### src/rtl/agu_access_scheduler.sv
// Round-robin scheduler sharing one AGU between NREQ requesters, with pointer writeback.
// Ack at T+3 (direct/indirect) or T+4 (post-inc/pre-dec); requests hold until acked, non-winners wait.
module agu_access_scheduler #(
  parameter int NREQ    = 3,
  parameter int ADDR_W  = 16,
  parameter int REG_W   = 3,
  parameter int OFF_W   = 8,
  parameter int TIMEOUT = 16
) (
  input  logic                    clk,
  input  logic                    a_reset,
  input  logic [NREQ-1:0]         req,
  input  logic [2*NREQ-1:0]       req_mode,
  input  logic [REG_W*NREQ-1:0]   req_reg,
  input  logic [OFF_W*NREQ-1:0]   req_off,
  output logic [NREQ-1:0]         ack,
  output logic [ADDR_W-1:0]       rsp_addr,
  output logic                    rsp_err,
  output logic                    busy,
  output logic                    agu_start,
  output logic [1:0]              agu_mode,
  output logic [REG_W-1:0]        agu_reg,
  output logic [OFF_W-1:0]        agu_off,
  input  logic                    agu_done,
  input  logic [ADDR_W-1:0]       agu_addr,
  input  logic [ADDR_W-1:0]       agu_upd,
  output logic                    rf_we,
  output logic [REG_W-1:0]        rf_sel,
  output logic [ADDR_W-1:0]       rf_wdata
);

  localparam int GW = (NREQ > 2) ? 2 : 1;
  localparam int CW = $clog2(TIMEOUT + 1);

  typedef enum logic [2:0] {IDLE, ISSUE, WAIT, WB, RESP} state_t;

  state_t            state_q, state_d;
  logic [GW-1:0]     grant_q, grant_d;
  logic [GW-1:0]     rr_q, rr_d;
  logic [1:0]        mode_q, mode_d;
  logic [REG_W-1:0]  reg_q, reg_d;
  logic [OFF_W-1:0]  off_q, off_d;
  logic [CW-1:0]     cnt_q, cnt_d;
  logic [ADDR_W-1:0] addr_q, addr_d;

  logic              start_d, rsp_err_d, rf_we_d;
  logic [NREQ-1:0]   ack_d;
  logic [ADDR_W-1:0] rsp_addr_d, rf_wdata_d;
  logic [REG_W-1:0]  rf_sel_d;

  logic              found;
  logic [GW-1:0]     gsel;

  // Scan from the lowest rotated offset last so the requester nearest rr_q wins.
  always_comb begin
    found = 1'b0;
    gsel  = '0;
    for (int i = NREQ - 1; i >= 0; i--) begin
      if (req[(int'(rr_q) + i) % NREQ]) begin
        found = 1'b1;
        gsel  = GW'((int'(rr_q) + i) % NREQ);
      end
    end
  end

  always_comb begin
    state_d    = state_q;
    grant_d    = grant_q;
    rr_d       = rr_q;
    mode_d     = mode_q;
    reg_d      = reg_q;
    off_d      = off_q;
    cnt_d      = cnt_q;
    addr_d     = addr_q;
    start_d    = 1'b0;
    ack_d      = '0;
    rsp_addr_d = '0;
    rsp_err_d  = 1'b0;
    rf_we_d    = 1'b0;
    rf_sel_d   = '0;
    rf_wdata_d = '0;
    case (state_q)
      IDLE: begin
        if (found) begin
          grant_d = gsel;
          mode_d  = req_mode[2*int'(gsel) +: 2];
          reg_d   = req_reg[REG_W*int'(gsel) +: REG_W];
          off_d   = req_off[OFF_W*int'(gsel) +: OFF_W];
          cnt_d   = '0;
          start_d = 1'b1;
          state_d = ISSUE;
        end
      end
      ISSUE: state_d = WAIT;
      WAIT: begin
        if (agu_done) begin
          addr_d = agu_addr;
          if (mode_q[1]) begin
            rf_we_d    = 1'b1;
            rf_sel_d   = reg_q;
            rf_wdata_d = agu_upd;
            state_d    = WB;
          end else begin
            ack_d[grant_q] = 1'b1;
            rsp_addr_d     = agu_addr;
            state_d        = RESP;
          end
        end else if (cnt_q == CW'(TIMEOUT - 1)) begin
          // Timed-out ops answer with an error and skip the pointer writeback.
          addr_d         = '0;
          ack_d[grant_q] = 1'b1;
          rsp_err_d      = 1'b1;
          state_d        = RESP;
        end else begin
          cnt_d = cnt_q + 1'b1;
        end
      end
      WB: begin
        ack_d[grant_q] = 1'b1;
        rsp_addr_d     = addr_q;
        state_d        = RESP;
      end
      RESP: begin
        rr_d    = (int'(grant_q) == NREQ - 1) ? '0 : grant_q + 1'b1;
        state_d = IDLE;
      end
      default: state_d = IDLE;
    endcase
  end

  always_ff @(posedge clk or posedge a_reset) begin
    if (a_reset) begin
      state_q   <= IDLE;
      grant_q   <= '0;
      rr_q      <= '0;
      mode_q    <= '0;
      reg_q     <= '0;
      off_q     <= '0;
      cnt_q     <= '0;
      addr_q    <= '0;
      agu_start <= 1'b0;
      ack       <= '0;
      rsp_addr  <= '0;
      rsp_err   <= 1'b0;
      rf_we     <= 1'b0;
      rf_sel    <= '0;
      rf_wdata  <= '0;
      busy      <= 1'b0;
    end else begin
      state_q   <= state_d;
      grant_q   <= grant_d;
      rr_q      <= rr_d;
      mode_q    <= mode_d;
      reg_q     <= reg_d;
      off_q     <= off_d;
      cnt_q     <= cnt_d;
      addr_q    <= addr_d;
      agu_start <= start_d;
      ack       <= ack_d;
      rsp_addr  <= rsp_addr_d;
      rsp_err   <= rsp_err_d;
      rf_we     <= rf_we_d;
      rf_sel    <= rf_sel_d;
      rf_wdata  <= rf_wdata_d;
      busy      <= (state_d != IDLE);
    end
  end

  assign agu_mode = mode_q;
  assign agu_reg  = reg_q;
  assign agu_off  = off_q;

endmodule

### config.mk
export PLATFORM = ihp-sg13g2
export DESIGN_NAME = agu_access_scheduler
export DESIGN_NICKNAME = d
export VERILOG_FILES = /design/src/rtl/agu_access_scheduler.sv
export SDC_FILE = /design/constraint.sdc
export NUM_CORES = 1
export LEC_CHECK = 0
export BUFFER_PORTS_ARGS = -buffer_cell sg13g2_buf_2
export CORE_ASPECT_RATIO = 2
export CORE_MARGIN = 35
export CORE_UTILIZATION = 51
export CTS_CLUSTER_DIAMETER = 150
export DETAILED_ROUTE_END_ITERATION = 12
export PLACE_DENSITY_LB_ADDON = 0.1
export SYNTH_ARGS = -nofsm -noshare
export SYNTH_HDL_FRONTEND = slang
export SYNTH_SLANG_ARGS = --single-unit
### constraint.sdc
create_clock -name clk -period 2.68 [get_ports clk]
set_clock_uncertainty 0.15 [all_clocks]
set_input_delay 0.67 -clock clk [delete_from_list [all_inputs] [get_ports clk]]
set_output_delay 0.67 -clock clk [all_outputs]
set_load 0.1 [all_outputs]
# Yosys cells after proc, flatten, opt, wreduce, memory -nomap -nowiden

Cells that the tools add are included.

Register bits: 83
Bits of input ports: 77
Output and inout bits: 55

$add $sub $neg: 4
Multipliers: 1
Divide/modulo/power cells: 3
Order comparisons: 5
Equality and inequality tests: 9
Shifts and indexed selects: 3
Muxes and demuxes: 50
Reductions and logical operators: 8

Operators by type and width:

| cell                  | count |
|---|---|
| $mux 16               | 7 |
| $lt 32x4->1 const B   | 3 |
| $mod 32x3->32 const B | 2 |
| $mod 3x3->32 const B  | 1 |
| $pmux 16 s2           | 1 |
| $mux 3                | 10 |
| $shiftx 24x6->8       | 1 |
| $mux 1                | 18 |
| $mux 5                | 3 |
| $pmux 3 s4            | 1 |
| $pmux 5 s2            | 1 |
| $shiftx 9x5->3        | 1 |
| $mux 2                | 4 |
| $bmux 1 s2            | 3 |
| $eq 3x2->1 const B    | 2 |
| $ne 2x2->1 const B    | 3 |
| $pmux 3 s2            | 1 |
| $shiftx 6x4->2        | 1 |
| $add 5x1->5 const B   | 1 |
| $eq 5x4->1 const B    | 1 |
| $mul 2x2->4 const A   | 1 |
| $reduce_and 2->1      | 2 |
| $reduce_and 4->1      | 1 |
| $reduce_bool 2->1     | 2 |
| other kinds (12)      | 12 |

# Depth between registers and ports, before layout

Gate-level depths: netlist of run 1.

Word-level depth: 11
Gate-level depth with buffers: 8
Gate-level depth less buffers: 5

# Worst setup path before layout of run 1

Ideal clock, no wire load.

Kind: input port to flip-flop
Start point: input port req[2]
End point: register mode_q[1] (netlist: agu_mode[1])
Setup time: 138 ps
Arrival: 1400 ps
Path slack: 992 ps
Stages: 8
Path through: buf_8 nand3b_1 buf_4 and3_1 buf_4 or2_1 buf_4 a221oi_1

Cells in the longest elaborated chain, start to end: 7
Elaborated cells on any way between the ends: 17
Those cells by class: 1 x shift; 15 x mux; 1 x reduce/logical

Ends and longest elaborated chain:

| element                                                   | line | RTL |
|---|---|---|
| from (decl)                                               | 12   | `input logic [NREQ-1:0] req,` |
| $bmux 1 s2                                                | 59   | `if (req[(int'(rr_q) + i) % NREQ]) begin` |
| $mux 1 (not written as such) (2 in a row)                 | 59   |  |
| $mux 2 / $mux 1 (equally long branches) (3 in a row)      | 59   |  |
| $shiftx 6x4->2 / $reduce_and 2->1 (equally long branches) | n/a  |  |
| to (signal assigned)                                      | 153  | `mode_q <= mode_d;` |
| to (decl)                                                 | 40   | `logic [1:0] mode_q, mode_d;` |

Parallel ways exist; a longest one is shown, timed or not. The select of a mux whose other input is x is not followed.
A chain may end at the register's enable or synchronous reset.

# Worst setup path after layout of run 1

Start point: input port req[2]
End point: register off_q[2] (netlist: agu_off[2])

Cells in the longest elaborated chain, start to end: 7
Elaborated cells on any way between the ends: 17
Those cells by class: 1 x shift; 15 x mux; 1 x reduce/logical

Ends and longest elaborated chain:

| element                                                    | line | RTL |
|---|---|---|
| $bmux 1 s2                                                 | 59   |  |
| $mux 1 (not written as such) (2 in a row)                  | 59   |  |
| $mux 2 / $mux 1 (equally long branches) (3 in a row)       | 59   |  |
| $shiftx 24x6->8 / $reduce_and 2->1 (equally long branches) | n/a  |  |
| to (signal assigned)                                       | 138  | `off_q <= '0;` |
| to (signal assigned)                                       | 155  | `off_q <= off_d;` |
| to (decl)                                                  | 42   | `logic [OFF_W-1:0] off_q, off_d;` |

Parallel ways exist; a longest one is shown, timed or not. The select of a mux whose other input is x is not followed.

==> results of run 1 <==
-- power groups by stage --
stage	clock network [mW]	registers, mW	logic (mW)
2_1_floorplan	0	2.97	0.533
3_3_place_gp	0	2.31	1.54
3_5_place_dp	0	2.32	1.56
4_1_cts	1.32	2.31	1.57
5_1_grt	1.38	2.33	1.67
6_report	1.29	2.30	1.55
-- critical path, cell delays in order --
cell      delay, ns
buf_2          0.07
buf_1          0.15
nand3b_1       0.28
and3_1         0.24
or2_1          0.21
buf_1          0.18
a221oi_1       0.16
-- cell type report --
type                    instances  area, um^2
flip-flops and latches         83        4070
fillers                       634        4060
multi-input cells             240        2300
clock inverters                13        70.8
clock buffers                  17         749
inverters                      38         207
repair buffers                173        1490
-- worst paths after layout --
path,from,endpoint,slack [ns],cells after the start
worst max-delay path,req[2],agu_off[2],0.73,7
worst min-delay path,grant_q[0],ack[2],0.13,1
worst max register to register,state_q[2],rf_wdata[14],1.00,7
worst min register to register,grant_q[0],ack[2],0.13,1
max in group asynchronous,a_reset,cnt_q[2],1.31,4
min in group asynchronous,a_reset,rf_wdata[15],0.53,2
-- cell usage after synthesis --
library cell | n | area, um^2
or2_1 | 2 | 18.1
nor4_1 | 14 | 152
mux2_1 | 4 | 72.6
buf_4 | 4 | 58.1
buf_2 | 7 | 63.5
nand4_1 | 3 | 32.7
a21o_1 | 19 | 241
o21ai_1 | 25 | 227
and2_1 | 41 | 372
nand2b_1 | 6 | 54.4
nor2b_2 | 1 | 12.7
nor2b_1 | 4 | 36.3
buf_8 | 1 | 23.6
nand3_1 | 16 | 145
inv_1 | 38 | 207
a21oi_1 | 14 | 127
nor3_1 | 5 | 45.4
nor2_2 | 1 | 10.9
dfrbpq_1 | 83 | 4070
nand2_1 | 20 | 145
or3_1 | 2 | 25.4
a21oi_2 | 1 | 14.5
nor2_1 | 44 | 319
nand3b_1 | 2 | 25.4
buf_1 | 14 | 102
and3_1 | 3 | 38.1
a221oi_1 | 13 | 189
-- cells by family (layout without fill, tap and decap cells) --
logic type             count (synthesis)  count (layout)  share of synthesized area (%)
AOI/OAI and AO/OA                     72              72                           11.7
and+or+nand+nor                      164             164                           21.0
DFF                                   83              83                           59.6
muxes                                  4               4                           1.06
buffers and inverters                 64             241                           6.65
-- per-layer routing --
layer,global-route usage [%],up-vias
Metal1,-,1699
Metal2,15.4,1458
Metal3,10.5,70
Metal4,0.0747,0
Metal5,0,-
==> flow_summary.toml, run 1 <==
[route]
vias = 3227
vias_per_cell = 5.72
final_antenna_net_count = 0
drtIter0Drc = 210
routedLengthmetal2_um = 8150
wl_metal4_um = 390
routed_wl_um = 16400
drc = 0
first_pass_iters = 4
wl_per_cell_um = 29.1
maxUsedRoutingLayer = "Metal4"
wl_metal3_um = 7850

[global_route]
grt_pass1_vias = 3276
grt_overflow = 0
antenna_found_initial = 0
track_usage_pct = 6.37
grt_max_degree = 17
grt_pass1_wl_um = 24300

[floorplanning]
core_area_um2 = 13000
die_h_um = 234
rows = 42
start_util_pct = 52.7
die_w_um = 152
dieArea_um2 = 35500
well_tap_count = 0
ioPinCount = 132

[timing]
maxSlewViolCount = 0
rsz0062_at_grt = "no"
setup_viol = 0
min_period_ns = 1.95
finalHoldViolCount = 0
fmax_mhz = 512
fin_setup_tns_ns = 0
whs_ns = 0.129
final.period_utilization_pct = 72.9
slew_headroom_pct = 89.1
tightest_slew_ns = 0.272
drv_fanout = 1
setup_ws_ns = 0.726

[logic_synthesis]
netlist_area_um2 = 6820
yosysSeqAreaShare_pct = 59.6
synthDistinctLibCells = 27
ys_ff_latch = 83
syn_inst = 387
syn_area_per_cell_um2 = 17.6
yosysWarningCount = 1
syn_nets = 464

[layout]
fin_util_pct = 68.6
drive_gt1_share_pct = 26.8
nets = 630
final_common_cell = "buf_2"
layoutNonFillerInstCount = 564
design_area_um2 = 8890
diodes = 0
syn2layout_area_growth_pct = 30.3
reg_top3 = "addr_q x16, rf_wdata x16, rsp_addr x16"
final_cell_mix = "buf_2, dfrbpq_1, inv_1"

[critical_path]
worst_setup_path_end_kind = "flip-flop"
required_ns = 2.68
crit_path_start_kind = "input port"
worst-setup-path-type = "in2reg"
crit_fanout = 8
cp.arrival_ns = 1.95

[clock_tree]
cts_num_sinks = 83
path_clk_slew_ns = 0.03
insertion_delay_ns = 0.29
cts.repair.resized = 0
root_buffer = "buf_8"
numCtsBuffers = 17
cts_hold_buf = 0
clockBufferDepth = 2
cts-htree-levels = 4
cts_tree = "built"
cts_setup_buffers = 0

[placement]
dp.cells = 534
port_buffers = 131
dp_worst_setup_slack_ns = 0.445
place_congestion = 0.574
dp_hpwl_um = 13700
placed_area_um2 = 8070

[pwr]
p_sw_mw = 1.65
intPower_mw = 3.50
power_density_nw_per_um2 = 579
totalPowerFinal_mw = 5.15
clkPwrFrac_pct = 25.1
leakage_nw = 313
max-vdd-ir-drop_mv = 8.16
p_sw_share_pct = 32.0
comb_power_share_pct = 30.1
seq_power_share_pct = 44.7

[run]
drv_cap = 0

[outcome]
status = "finished with violations"
violations = "fanout limit"

[hold_path]
hold_class = "reg2reg"
No activity file was read; power rests on OpenSTA's default activity.
==> run 2, diff against run 1 <==
ABC_AREA = 1   (was default)
CORE_UTILIZATION = 52   (was 51)
clock period = 1.9 ns   (was 2.68 ns; I/O delays follow)
==> run 2 against run 1 <==
  * The flow still finishes with violations (fanout limit)
  * Clock power grew 41%
  * Setup slack got worse by 0.33 ns
  * Worst hold slack got worse by 0.0069 ns
  * Combinational power is 61% higher
  * Critical endpoint is now agu_reg[0]
  * Highest routed layer unchanged
==> flow_summary.toml, run 2 <==
[outcome]
status = "finished with violations"
violations = "fanout limit"

[placement]
placed_area_um2 = 8180
dp_worst_setup_slack_ns = 0.189
place_congestion = 0.571
dp_hpwl_um = 13300
port_buffers = 131

[logic_synthesis]
synth_area_leaders = "dfrbpq_1, nand2_1, inv_1"
ys_top_cells_by_count = "nand2_1, dfrbpq_1, inv_1, o21ai_1, nand3_1"
yosysSeqAreaShare_pct = 59.1
synth_top_area_share_pct = 59.1
synth_top_area_cell = "dfrbpq_1"
syn_nets = 499
netlist_area_um2 = 6880
syn_area_per_cell_um2 = 16.3
ys_ff_latch = 83
synthDistinctLibCells = 28
synth_most_common_cell = "nand2_1"
synth-main-ff-cell = "dfrbpq_1"
syn_inst = 422
yosysWarningCount = 1

[route]
routed_wl_um = 15900
drc = 0
final_antenna_net_count = 0
drtIter0Drc = 152
vias_per_cell = 5.13
first_pass_iters = 4
vias = 3111
wl_per_cell_um = 26.3

[floorplanning]
die_h_um = 233
well_tap_count = 0
dieArea_um2 = 35200
rows = 42
start_util_pct = 53.4
die_w_um = 151
core_area_um2 = 12900
ioPinCount = 132

[hold_path]
hold_class = "reg2reg"

[global_route]
grt_overflow = 0
use_metal3_pct = 9.89
track_usage_pct = 6.18
metal4_usage_pct = 0
top_usage_layer = "Metal2"
metal2_usage_pct = 15.4
grt_max_degree = 17
grt_pass1_vias = 3185
antenna_found_initial = 0
grt_pass1_wl_um = 23400

[timing]
final.period_utilization_pct = 79.2
finalHoldViolCount = 0
setup_viol = 0
fmax_mhz = 665
maxSlewViolCount = 0
min_period_ns = 1.50
tightest_slew_ns = 0.240
rsz0062_at_grt = "no"
setup_ws_ns = 0.396
slew_headroom_pct = 90.4
fin_setup_tns_ns = 0
drv_fanout = 1

[critical_path]
r2r_setup_slack_ns = 0.40
r2r_cells = 11
r2r-start = "rr_q[1]"
worst-setup-path-type = "reg2reg"
crit_fanout = 8
required_ns = 1.93
worst_setup_path_end_kind = "flip-flop"
cp-startpoint = "rr_q[1]"
crit_path_start_kind = "flip-flop"
r2r_end = "agu_reg[0]"
endpoint = "agu_reg[0]"
cp.arrival_ns = 1.53

[pwr]
leakage_nw = 308
max-vdd-ir-drop_mv = 10.8
power_density_nw_per_um2 = 845

[layout]
final_common_cell = "buf_2"
diodes = 0
drive_gt1_share_pct = 31.5
nets = 673
design_area_um2 = 9000
final_cell_mix = "buf_2, nand2_1, dfrbpq_1"
reg_top3 = "addr_q x16, rf_wdata x16, rsp_addr x16"
syn2layout_area_growth_pct = 30.8

[clock_tree]
cts_setup_buffers = 0
numCtsBuffers = 17
path_clk_slew_ns = 0.03
cts_tree = "built"
cts-htree-levels = 4
cts.repair.resized = 0
root_buffer = "buf_8"
cts_num_sinks = 83
insertion_delay_ns = 0.29
cts_hold_buf = 0
clockBufferDepth = 2

[run]
drv_cap = 0
run 2: changes by cell type in the layout (fill, tap and decap cells not counted), moves of 14 or more:
| cell | change |
|---|---|
| and2_1 | -39 |
| nor4_1 | -14 |
| nand3_1 | +16 |
| nand2_1 | +70 |
| nand2_2 | +15 |
| inv_1 | +27 |
| a21o_1 | -18 |
| nor2_1 | -31 |
| nor2b_1 | +16 |
run 2: cell type report:
class,count,area [um^2]
sequential,83,4070
clock buffer,17,749
multi-input combinational,252,2220
inverter,70,397
timing repair buffer,172,1500
clock inverter,13,70.8
fill,606,3880
run 2: per-layer routing:
metal   part of all wire, %  wire (um)
Metal5                    0          0
Metal4                  1.5        240
Metal3                   45       7120
Metal2                   54       8580
run 2: report_power, final:
part | internal (mW) | switching [mW]
combinational | 0.646 | 1.84
clock | 1.28 | 0.541
sequential | 3.12 | 0.175
run 2: worst max-delay path, stage by stage, from the launching register on:
cell      delay (ns)
dfrbpq_1        0.24
xnor2_1         0.16
nand2_1         0.10
nand2_1         0.06
nand2_2         0.06
nand2_2         0.05
buf_1           0.17
buf_1           0.18
nor2_1          0.06
nand3_1         0.04
nand3_1         0.08
nand2_1         0.04
run 2: stage by stage:
stage          power [mW]  hold slack [ns]  utilization (%)  cells
2_1_floorplan        5.25           0.0997                -    422
3_3_place_gp         5.75            0.117             63.5    577
3_5_place_dp         5.81            0.116             63.5    577
4_1_cts              7.65            0.124             69.9    607
5_1_grt              7.95            0.131             69.9    607
6_report             7.60            0.123             69.9    607
run 2: how the worst min path moves through the flow:
stage                     from           to  cells after the start
global route         addr_q[9]  rsp_addr[9]                      2
floorplan           grant_q[1]       ack[1]                      1
finish              grant_q[1]       ack[0]                      1
detailed placement  grant_q[1]       ack[0]                      1
global placement    grant_q[1]       ack[0]                      1
CTS                 grant_q[1]       ack[0]                      1
run 2: kinds of logic after synthesis:
logic type      Yosys count  synth area share (%)
simple gates            194                  23.8
xor+xnor                  2                 0.422
buf+inv                  87                  8.68
flops                    83                  59.1
compound gates           56                  8.02
==> run 3, diff against run 2 <==
ABC_AREA = 0   (was 1)
CORE_UTILIZATION = 47   (was 52)
clock period = 1.3 ns   (was 1.9 ns; I/O delays follow)
==> run 3 against run 2 <==
  * The flow still finishes with violations (fanout limit)
  * Routed wire length up 6.7%
  * Critical endpoint is now agu_reg[2]
  * Via count is 6.7% higher
  * Largest cell class unchanged
  * Sequential share of layout area down 1.9 points
  * Core utilization fell by 3.4 points
  * First-iteration DRC count is 12% higher
==> flow_summary.toml, run 3 (synthesized netlist as in run 1, its figures left out) <==
[layout]
drive_gt1_share_pct = 32.2
syn2layout_area_growth_pct = 37.6
fin_util_pct = 66.4
final_cell_mix = "buf_2, dfrbpq_1, inv_1"
nets = 660
final_common_cell = "buf_2"
diodes = 0
reg_top3 = "addr_q x16, rf_wdata x16, rsp_addr x16"

[pwr]
power_density_nw_per_um2 = 1180
max-vdd-ir-drop_mv = 11.6
leakage_nw = 370
totalPowerFinal_mw = 11.0
comb_power_share_pct = 32.8
seq_power_share_pct = 42.9
p_sw_mw = 3.50
intPower_mw = 7.54
clkPwrFrac_pct = 24.3
p_sw_share_pct = 31.7

[global_route]
antenna_found_initial = 0
track_usage_pct = 6.14
grt_overflow = 0
grt_pass1_vias = 3364
grt_max_degree = 17
grt_pass1_wl_um = 24700

[timing]
slew_headroom_pct = 90.7
maxSlewViolCount = 0
setup_viol = 0
finalHoldViolCount = 0
min_period_ns = 1.23
tightest_slew_ns = 0.232
fmax_mhz = 811
drv_fanout = 1
fin_setup_tns_ns = 0
final.period_utilization_pct = 94.9

[placement]
port_buffers = 131
place_congestion = 0.563
dp_hpwl_um = 14200

[critical_path]
worst_setup_path_end_kind = "primary output"
r2r_cells = 6
path_cells = "buf_2"
path_buf_inv = 1
critPathMaxStageDelay_ns = 0.24
critPathSlowestCell = "buf_2"
critPathTopFamily = "buffers and inverters"
required_ns = 0.82
worst-setup-path-type = "reg2out"
cp.arrival_ns = 0.76
crit_fanout = 3
crit_path_start_kind = "flip-flop"
cp.depth = 1

[outcome]
status = "finished with violations"
violations = "fanout limit"

[route]
drtIter0Drc = 170
first_pass_iters = 4
vias = 3319
wl_metal3_um = 7750
drc = 0
final_antenna_net_count = 0
wl_per_cell_um = 28.6
routedLengthmetal2_um = 8920
vias_per_cell = 5.59
routed_wl_um = 17000
wl_metal4_um = 343

[floorplanning]
ioPinCount = 132
dieArea_um2 = 37300
start_util_pct = 48.3
well_tap_count = 0
core_area_um2 = 14100
die_h_um = 240
rows = 44
die_w_um = 155

[clock_tree]
cts-htree-levels = 4
cts_num_sinks = 83
insertion_delay_ns = 0.29
numCtsBuffers = 17
path_clk_slew_ns = 0.03
root_buffer = "buf_8"
clockBufferDepth = 2
cts_tree = "built"

[hold_path]
min_path_cells = 2
hold_class = "in2reg"

[run]
drv_cap = 0
[run 3: what timing repair did]
item                                    4_1_cts  5_1_grt
resized for setup                             1       11
hold buffers                                  0        1
endpoints found under the setup margin        3       47
endpoints found under the hold margin         0        1
setup buffers                                 0        1
pin swaps                                     0        1
[run 3: path summary, 6_finish.rpt]
kind | from | to | slack [ns]
min in group asynchronous | a_reset | agu_mode[1] | 0.10
min reg2reg | grant_q[0] | ack[2] | 0.12
max | agu_reg[2] | agu_reg[2] | 0.07
min | agu_upd[4] | rf_wdata[4] | 0.03
max reg2reg | state_q[2] | cnt_q[2] | 0.07
max in group asynchronous | a_reset | agu_reg[1] | 0.49
[run 3: power by group through the flow]
| stage | Clock (mW) | Sequential, mW | Combinational (mW) |
|---|---|---|---|
| 2_1_floorplan | 0 | 6.11 | 1.10 |
| 4_1_cts | 2.73 | 4.74 | 3.62 |
| 5_1_grt | 2.83 | 4.80 | 3.86 |
| 6_report | 2.68 | 4.74 | 3.62 |
| 3_5_place_dp | 0 | 4.77 | 3.62 |
| 3_3_place_gp | 0 | 4.76 | 3.56 |
[run 3: worst reg2reg max path: stages, from the launching register on]
cell	delay (ns)
dfrbpq_1	0.20
buf_1	0.10
nor2_2	0.06
buf_1	0.11
and3_2	0.20
nand4_1	0.15
mux2_1	0.15
[run 3: metal layers]
layer / track usage [%] / vias to the layer above / part of all wire [%]
Metal3: 10.0 / 70 / 46
Metal2: 15.0 / 1482 / 52
Metal1: - / 1767 / -
Metal5: 0 / - / 0
Metal4: 0.0235 / 0 / 2.0
[run 3: through the flow]
step                instance area [um^2]  setup slack, ns  hold WS (ns)  std cells
detailed placement                  8500          -0.0850         0.113        562
floorplan                           6830          -0.0432        0.0989        387
CTS                                 9330           0.0103       0.00891        592
global placement                    8500          -0.0206         0.105        562
global route                        9390         -0.00403      0.000806        594
finish                              9390           0.0667        0.0296        594
[run 3: layout make-up]
type / instances / area, um^2
clock buffer: 17 / 749
clock inverter: 13 / 70.8
fill: 696 / 4740
inverter: 38 / 212
multi-input combinational: 240 / 2330
sequential: 83 / 4070
timing repair buffer: 203 / 1960
